## config.mk

```make
export PLATFORM = asap7
export DESIGN_NAME = static_bus_tx
export DESIGN_NICKNAME = d
export VERILOG_FILES = /design/src/rtl/static_bus_tx.sv
export SDC_FILE = /design/constraint.sdc
export NUM_CORES = 1
export LEC_CHECK = 0
export BUFFER_PORTS_ARGS = -buffer_cell BUFx3_ASAP7_75t_R
export CAP_MARGIN = 20
export CORE_AREA = 1 1 5.7 5.9
export CORNER = BC
export DETAILED_ROUTE_END_ITERATION = 8
export DIE_AREA = 0 0 6.7 6.9
export PLACE_DENSITY = 0.8
export SYNTH_ARGS = -nofsm -noshare
export SYNTH_HDL_FRONTEND = slang
export SYNTH_SLANG_ARGS = --single-unit
export TNS_END_PERCENT = 50
```

## constraint.sdc

```tcl
# times in ps, capacitances in fF
create_clock -name clk -period 290 [get_ports clk]
set_input_delay 29 -clock clk [delete_from_list [all_inputs] [get_ports clk]]
set_output_delay 29 -clock clk [all_outputs]
set_load 0.5 [all_outputs]
```

## src/rtl/static_bus_tx.sv

```systemverilog
// static_bus_tx: source-side driver for a quasi-static bus that crosses into
// another clock domain through a per-bit two-flop synchronizer. Each accepted
// word is registered onto bus_data and then frozen for HOLD_CYCLES cycles, so
// the far side only ever samples a settled, coherent word.
//
// Optional build macro: STATIC_BUS_TX_DEDUP_EN
//   defined   - an accept whose data equals the current bus word completes the
//               handshake but leaves the bus, counter and state untouched
//   undefined - every accept is a full update with a hold window
//
// state | meaning
// ------+-----------------------------------------------------------
// IDLE  | bus settled, in_ready=1, next accepted word is driven out
// HOLD  | bus frozen after an update, in_ready=0, bus_busy=1
module static_bus_tx #(
    parameter int                    DATA_WIDTH  = 4,
    parameter int                    HOLD_CYCLES = 8,
    parameter int                    CNT_WIDTH   = 8,
    parameter logic [DATA_WIDTH-1:0] RESET_VALUE = '0
) (
    input  logic                  clk,
    input  logic                  rst,
    input  logic                  in_valid,
    output logic                  in_ready,
    input  logic [DATA_WIDTH-1:0] in_data,
    output logic [DATA_WIDTH-1:0] bus_data,
    output logic                  bus_busy,
    output logic [CNT_WIDTH-1:0]  upd_cnt
);

    localparam int HCW = (HOLD_CYCLES > 1) ? $clog2(HOLD_CYCLES) : 1;
    localparam logic [HCW-1:0] HOLD_LOAD = HCW'(HOLD_CYCLES - 1);

    localparam logic [0:0] ST_IDLE = 1'b0;
    localparam logic [0:0] ST_HOLD = 1'b1;

    // A zero-length hold would let the bus change under the far-side synchronizer.
    if (HOLD_CYCLES < 1) begin : g_bad_hold
        $error("static_bus_tx: HOLD_CYCLES must be >= 1");
    end

    logic [0:0]     state;
    logic [HCW-1:0] hold_cnt;
    logic           accept;
    logic           same_word;
    logic           do_update;

    // Handshake outputs come from state only, never from in_valid.
    always_comb begin
        in_ready = (state == ST_IDLE);
        bus_busy = (state == ST_HOLD);
    end

    // Decide whether an accept turns into a real bus update.
    always_comb begin
        accept = in_valid & in_ready;
`ifdef STATIC_BUS_TX_DEDUP_EN
        same_word = (in_data == bus_data);
`else
        same_word = 1'b0;
`endif
        do_update = accept & ~same_word;
    end

    // Bus register, hold timer (down-counter to zero) and update counter.
    always_ff @(posedge clk) begin
        if (rst) begin
            state    <= ST_IDLE;
            bus_data <= RESET_VALUE;
            hold_cnt <= '0;
            upd_cnt  <= '0;
        end else begin
            case (state)
                ST_IDLE: begin
                    if (do_update) begin
                        bus_data <= in_data;
                        hold_cnt <= HOLD_LOAD;
                        upd_cnt  <= upd_cnt + CNT_WIDTH'(1);
                        state    <= ST_HOLD;
                    end
                end
                ST_HOLD: begin
                    if (hold_cnt == '0) begin
                        state <= ST_IDLE;
                    end else begin
                        hold_cnt <= hold_cnt - HCW'(1);
                    end
                end
                default: begin
                    state    <= ST_IDLE;
                    hold_cnt <= '0;
                end
            endcase
        end
    end

endmodule

```

* Word-level counts from Yosys, hierarchy flattened
Cells that the tools add are included.
W data, S select, Z words.
** Word-level totals
- Register bits after elaboration :: 16
- Input bits :: 7
- Output and inout bits :: 14
- Logic and storage cells :: 19
** Operators by class
- Add/sub/neg operators :: 2
- Equality and inequality tests :: 2
- Mux-type cells :: 6
- Bitwise gates (word level) :: 2
- Reductions and logical operators :: 3
** Operator list (number)
- $add A8 B1 Y8 const B :: 1
- $mux W3 :: 2
- $pmux W3 S2 :: 1
- $reduce_and A2 Y1 :: 2
- $logic_not A3 Y1 :: 1
- $sub A3 B1 Y3 const B :: 1
- $mux W1 :: 2
- $ne A2 B1 Y1 const B :: 1
- $ne A2 B2 Y1 const B :: 1
- $pmux W1 S2 :: 1
- $and A1 B1 Y1 :: 1
- $not A1 Y1 :: 1

* Depth between registers and ports, before layout
Gate-level depths: netlist (run 1).
- Depth in word-level cells :: 4
- Gate-level depth with buffers :: 4
- Mapped depth without buffers :: 4

* Least setup slack after synthesis (run 1)
Ideal clock, no wire load.
- Kind :: register to register
- From :: register upd_cnt[2]
- To :: register upd_cnt[7]
- Setup time :: 15.2 ps
- Arrival time :: 143.6 ps
- Data required time :: 274.8 ps
- Path slack :: 131.2 ps
- Stages on the path, launching flop included :: 5
- Path buffers :: 0
- Period minus slack after synthesis :: 158.8 ps
- Cells stage by stage :: DFFHQNx1 OR3x1 OR5x1 OAI21x1 AND3x2
** Between the ends
- Word-level cells in the longest chain between the ends :: 1
** RTL lines
- from (decl) :: RTL line 28 : output logic [CNT_WIDTH-1:0] upd_cnt
- from (signal assigned) :: RTL line 78 : upd_cnt <= upd_cnt + CNT_WIDTH'(1);
- $add A8 B1 Y8 :: RTL line 78
Every way passes these cells.
A chain may end at the register's enable or synchronous reset.

* Final worst setup path (run 1)
- From :: register state (netlist: bus_busy)
- To :: register upd_cnt[7]
** Between the ends
- Word-level cells in the longest chain between the ends :: 3
** RTL lines
- from (decl) :: RTL line 42 : logic [0:0] state;
- from (signal assigned) :: RTL line 68 : state <= ST_IDLE;
- from (signal assigned) :: RTL line 79 : state <= ST_HOLD;
- from (signal assigned) :: RTL line 84 : state <= ST_IDLE;
- $not A1 Y1 (no source line) *
- $and A1 B1 Y1 :: RTL line 56 : accept = in_valid & in_ready;
- $reduce_and A2 Y1 (no source line) *
Mark *: on every way between the ends. The rest lies on a longest branch, timed or not.

==> results of run 1 <==
cells by family (layout without fill, tap and decap cells):
kind of cell	count (synthesis)	count (layout)	share of synthesized area
compound gates	11	11	0.117
buf+inv	20	41	0.0946
flops	16	16	0.458
xor+xnor	1	1	0.0172
simple gates	34	34	0.312
flip-flops by register name (all words and copies together), names as in the netlist:
name	flops
bus_data	4
bus_busy	1
hold_cnt	3
upd_cnt	8
final cells by class:
cell class | count | area share
inverters | 17 | 0.0570
well taps | 34 | 0.0761
flip-flops and latches | 16 | 0.358
repair buffers | 20 | 0.134
multi-input cells | 46 | 0.349
clock buffers | 4 | 0.0257
layout by cell type (no fill, tap or decap), drive strengths merged:
master and count:
AND2 1, AND3 10, AO21 1, BUF 24, DFFHQN 16, INV 17
NAND2 11, NOR2 3, OA21 4, OA211 5, OAI21 1, OR2 1
OR3 3, OR4 3, OR5 2, XNOR2 1
worst register-to-register path, stage by stage (launching register included):
cell                  delay (ps)
DFFHQNx1_ASAP7_75t_R          57
NAND2x2_ASAP7_75t_R           26
OR5x1_ASAP7_75t_R             51
OAI21x1_ASAP7_75t_R           14
AND3x2_ASAP7_75t_R            21
layer usage:
layer	global-route usage	wire (um)
M6	0	0
M7	0	0
M2	0.104	63
M5	0.0207	7
M3	0.0770	74
M4	0.0274	20
stage by stage:
stage                     total power, mW  hold slack [ps]
after floorplan                     0.116             25.3
after global placement              0.125             40.3
after detailed placement            0.125             40.4
after CTS                           0.172             3.21
after global routing                0.176             2.59
final                               0.172             3.10
power by group through the flow:
stage / logic [mW] / clock network (mW) / registers, mW
2_1_floorplan: 0.0199 / 0 / 0.0962
3_3_place_gp: 0.0274 / 0 / 0.0976
3_5_place_dp: 0.0277 / 0 / 0.0978
4_1_cts: 0.0278 / 0.0499 / 0.0946
5_1_grt: 0.0289 / 0.0525 / 0.0950
6_report: 0.0275 / 0.0497 / 0.0946
path summary, 6_finish.rpt:
path | startpoint | slack [ps] | endpoint
setup / recovery | bus_busy | 113 | upd_cnt[7]
hold / removal | rst | 3 | hold_cnt[2]
setup reg to reg | bus_busy | 113 | upd_cnt[7]
hold reg to reg | upd_cnt[4] | 48 | upd_cnt[4]
synth_stat cells (2+ instances only):
cell | count | area (um2)
INVx1_ASAP7_75t_R | 17 | 0.744
DFFHQNx1_ASAP7_75t_R | 16 | 4.67
NAND2x1_ASAP7_75t_R | 10 | 0.875
AND3x1_ASAP7_75t_R | 9 | 0.787
OA211x2_ASAP7_75t_R | 5 | 0.583
OA21x2_ASAP7_75t_R | 4 | 0.408
BUFx2_ASAP7_75t_R | 3 | 0.219
NOR2x1_ASAP7_75t_R | 3 | 0.262
OR3x1_ASAP7_75t_R | 3 | 0.262
OR4x2_ASAP7_75t_R | 2 | 0.233
OR5x1_ASAP7_75t_R | 2 | 0.233
==> parameters.txt, run 1 <==
Parameter                              Value

Clock network
  Clock insertion delay at the later pin of the skew report    roughly 32 ps
  Clock input transition at the sequential cells of the worst setup and hold paths    21 ps
  Num Clock Sinks    16
  Buffer cell driving the clock tree root    BUFx2_ASAP7_75t_R
  Number of hold-repair buffers added at the cts stage    0
  Post-CTS setup buffer count    0
  Post-CTS resize count    0
  Max clock buf depth    2
  Clock tree from TritonCTS    built
  TritonCTS Buffers    3
  Total number of H-tree levels    1

Critical path
  Ordered list of cells on the worst path    NAND2x2, OR5x1, OAI21x1, AND3x2
  Count of cell instances traversed by the critical path    4
  Required time of the critical path    between 300 and 400 ps
  CP max-delay cell    DFFHQNx1_ASAP7_75t_R
  Logic depth of the worst register-to-register path    4
  Type of element capturing the critical path    flip-flop
  Maximum fanout count along the critical path    18
  CP startpoint kind    flip-flop
  Buffering stage count on the worst path with inverters included    0
  Largest stage delay, worst path    57 ps
  Dominant delay contributor by cell family on the critical path    simple AND/OR/NAND/NOR gates
  Type of the worst setup path    reg2reg
  CP Data Arrival Time    202 ps

Finish
  Final cell count without fillers    137
  Proportion of layout cells with a drive suffix above 1    0.379
  Area Overhead vs Synth    28.1%
  Final Util    0.611
  Antenna cells    0
  Storage element area    4.67 um2
  Count of nets after finishing    111
  Area of all placed cells without fillers    13.0 um2
  Area occupied by multi-input gates    between 4 and 5 um2
  Final-layout fill cell count    117

Yosys
  Yosys warns    1
  Distinct cell type count of the synthesized netlist    19
  Register bit count reported by yosys    16
  Mapped Cells    82
  Post-synth design cell area    10.2 um2
  Most used flip-flop cell after synthesis    DFFHQNx1_ASAP7_75t_R
  Post-synthesis area per instance    about 0.12 um2
  Sequential fraction of the synthesis area    0.458
  Synth async-reset ratio    0
  Post-Syn Nets    89

Floorplan
  Num rows    17
  Die footprint    around 46 um2
  Initial Util    0.477
  Horizontal die dimension    about 6.7 um
  Io pins    21
  Y dimension of the die    around 7 um
  Total core area    21.3 um2

Global route
  Wire length of the first global-routing pass    274 um
  Residual overflow from global routing    0
  Largest net degree at the start of global routing    19
  Number of global-route vias before repair    686
  Global-route usage over all layers    0.0459

Routing
  Vias per inst    5.26
  Total via count after detailed routing    a little over 700
  Count of routing violations after the opening detailed-route iteration    6
  Initial DRT Pass Iterations    4
  Number of nets still failing antenna checks after routing    0
  Detailed-route wire length    165 um
  Average wire per standard cell    1.20 um
  Remaining design rule violation count    0

Worst hold path
  Path type of the worst min-delay path    in2reg
  Instance count along the most critical hold path    2

Pwr
  Net Sw Frac    0.261
  Fraction of power consumed by the clock network    0.289
  P_int    0.127 mW
  Power density relative to cell area    13200 mW/mm2
  Psw    between 0.04 and 0.05 mW
  Worst vdd rail ir drop    about 0.004 V
  Proportion of power drawn by combinational gates    0.160
  Sequential share of power    0.550
  Leakage dissipation    around 7.8 nW

Timing
  Fmax    between 5000 and 6000 MHz
  Unrepaired setup endpoints after global routing    no
  Final setup skew    2.11 ps
  Max transition margin    0.817
  Minimum clock period    around 180 ps
  Final setup fails    0
  Total negative slack for setup checks    0 ps
  Number of failing hold endpoints at the final stage    0
  Final Cycle Share    0.609
  Final Worst Setup Slack    113 ps
  Slew at the pin closest to its max-slew limit    58.7 ps
  Max-slew violation total from the final report    0

Place
  Post-DP HPWL    between 100 and 150 um
  # placed instances    133
  Setup slack at placement    113 ps
  Routability Congestion    0.489
  Placed instance area    12.7 um2
  Number of buffer cells added on primary ports    20

Flow run
  Max-cap check violation count    0

Status
  Outcome    complete, no violations
No activity file was read; power rests on OpenSTA's default activity.
==> run 2, diff against run 1 <==
- clock period: 290 -> 165 ps (I/O delays scaled with it)
==> run 2 against run 1 <==
Sequential cell count stayed put. Sequential power is 74% higher. Via count is 6.7% higher. Highest routed layer unchanged.
==> parameters.txt, run 2 (synthesis gave the netlist of run 1 again) <==
Parameter                              Value

Finish
  Register with the highest flop count    upd_cnt
  Max FFs per register    8 (unchanged)
  Most common cell after layout, fill and taps aside    BUFx3_ASAP7_75t_R
  Antenna cells    0 (unchanged)
  Final Util    0.634 (+0.0226)
  Largest regs    upd_cnt: 8 flops, bus_data: 4 flops, hold_cnt: 3 flops
  Area Overhead vs Synth    32.8%
  Count of nets after finishing    118 (+6.3%)
  Final cell count without fillers    143 (+4.4%)
  Most frequent cells in the layout    26 x BUFx3_ASAP7_75t_R, 17 x INVx1_ASAP7_75t_R, 16 x DFFHQNx1_ASAP7_75t_R
  Proportion of layout cells with a drive suffix above 1    0.413 (+0.0342)

Timing
  Number of failing hold endpoints at the final stage    0 (unchanged)
  Unrepaired setup endpoints after global routing    no
  Fmax    6620 MHz (+17%)
  Minimum clock period    151 ps (-25.8 ps)
  Max-slew violation total from the final report    0 (unchanged)
  Final setup fails    0 (unchanged)
  Hold slack final    2.04 ps (-1.07 ps)
  Final Cycle Share    0.915 (+0.305)
  Slew at the pin closest to its max-slew limit    63.0 ps (+4.30 ps)
  Final Worst Setup Slack    14.0 ps (-99.2 ps)
  Final setup skew    1.76 ps (-0.351 ps)
  Total negative slack for setup checks    0 ps (unchanged)
  Max transition margin    0.803 (-0.0134)

Floorplan
  Die footprint    46.2 um2 (unchanged)
  Total core area    21.3 um2 (unchanged)
  Y dimension of the die    6.90 um (unchanged)
  Initial Util    0.477 (unchanged)
  Io pins    21 (unchanged)
  Horizontal die dimension    6.70 um (unchanged)
  Num rows    17 (unchanged)

Critical path
  Largest stage delay, worst path    45 ps (-11 ps)
  CP Data Arrival Time    175 ps (-27 ps)
  Logic depth of the worst register-to-register path    4 (unchanged)
  CP max-delay cell    OR5x1_ASAP7_75t_R
  Maximum fanout count along the critical path    4 (-14)
  Type of element capturing the critical path    flip-flop
  Ordered list of cells on the worst path    OR3x1, OR5x1, OAI21x1, AND3x2
  Required time of the critical path    189 ps (-126 ps)
  Type of the worst setup path    reg2reg
  CP startpoint kind    flip-flop

Routing
  Number of nets still failing antenna checks after routing    0 (unchanged)
  Initial DRT Pass Iterations    2 (-2)
  Detailed-route wire length    169 um (+2.4%)
  Vias per inst    5.37 (+2.2%)
  Remaining design rule violation count    0 (unchanged)
  Total via count after detailed routing    768 (+6.7%)
  Count of routing violations after the opening detailed-route iteration    17 (+11)
  Average wire per standard cell    1.18 um (-1.9%)

Clock network
  TritonCTS Buffers    3 (unchanged)
  Total number of H-tree levels    1 (unchanged)
  Post-CTS resize count    0 (unchanged)
  Buffer cell driving the clock tree root    BUFx2_ASAP7_75t_R
  Clock tree from TritonCTS    built
  Num Clock Sinks    16 (unchanged)
  Max clock buf depth    2 (unchanged)
  Clock insertion delay at the later pin of the skew report    31 ps (about the same)
  Clock input transition at the sequential cells of the worst setup and hold paths    19 ps (-2 ps)

Pwr
  Power density relative to cell area    21300 mW/mm2 (+61%)
  Worst vdd rail ir drop    0.00514 V (+29%)
  Leakage dissipation    8.53 nW (+8.8%)

Place
  Post-DP HPWL    130 um (+0.31%)
  Routability Congestion    0.505 (+3.1%)
  # placed instances    139 (+4.5%)
  Number of buffer cells added on primary ports    20 (unchanged)
  Setup slack at placement    11.8 ps (-101 ps)

Status
  Outcome    complete, no violations

Global route
  Residual overflow from global routing    0 (unchanged)
  Global-route usage over all layers    0.0485 (+0.00266)
  Largest net degree at the start of global routing    15 (-4)
  Wire length of the first global-routing pass    284 um (+3.6%)
  Number of global-route vias before repair    722 (+5.2%)

Flow run
  Max-cap check violation count    0 (unchanged)

Worst hold path
  Instance count along the most critical hold path    2 (unchanged)
  Path type of the worst min-delay path    in2reg
-- run 2: cell types whose count changed in the layout (fill, tap and decap cells not counted), sizes merged --
cell / before / now
BUF: 24 / 30
-- run 2: metrics by stage --
stage | instance area, um2 | total power, mW
2_1_floorplan | 10.2 | 0.204
3_3_place_gp | 13.2 | 0.223
3_5_place_dp | 13.2 | 0.224
4_1_cts | 13.5 | 0.289
5_1_grt | 13.5 | 0.295
6_report | 13.5 | 0.288
-- run 2: worst max-delay path, delay by kind of cell, from the launching register on --
family | cells | cell delay [ps]
and+or+nand+nor | 3 | 90
DFF | 1 | 41
AOI/OAI and AO/OA | 1 | 12
-- run 2: path summary, 6_finish.rpt --
kind / start / to / slack (ps)
worst min-delay path: in_data[2] / bus_data[2] / 2
worst max register to register: upd_cnt[3] / upd_cnt[7] / 14
worst max-delay path: upd_cnt[3] / upd_cnt[7] / 14
worst min register to register: upd_cnt[5] / upd_cnt[5] / 49
-- run 2: routing by layer --
metal | up-vias | track usage | wire length (um)
M1 | 319 | - | -
M2 | 389 | 0.0968 | 63
M3 | 48 | 0.0863 | 77
M4 | 12 | 0.0312 | 21
M5 | 0 | 0.0271 | 6
M6 | 0 | 0 | 0
M7 | - | 0 | 0
-- run 2: timing repair --
| item | in CTS | in global routing |
|---|---|---|
| hold endpoints to repair | 3 | 0 |
| endpoints found under the setup margin | 0 | 0 |
| setup buffers | 0 | 0 |
| hold buffers | 1 | 0 |
-- run 2: final cells by class --
| type | count | area [um2] |
|---|---|---|
| Inverter | 17 | 0.744 |
| Clock buffer | 3 | 0.219 |
| Timing Repair Buffer | 27 | 2.35 |
| Fill cell | 119 | 7.80 |
| Tap cell | 34 | 0.991 |
| Sequential cell | 16 | 4.67 |
| Multi-Input combinational cell | 46 | 4.55 |
-- run 2: power by group --
part           leakage [nW]  total [mW]  internal, mW  switching [mW]
combinational          5.81      0.0543        0.0318          0.0225
sequential             2.59       0.165         0.156         0.00890
clock                 0.130      0.0684        0.0248          0.0436
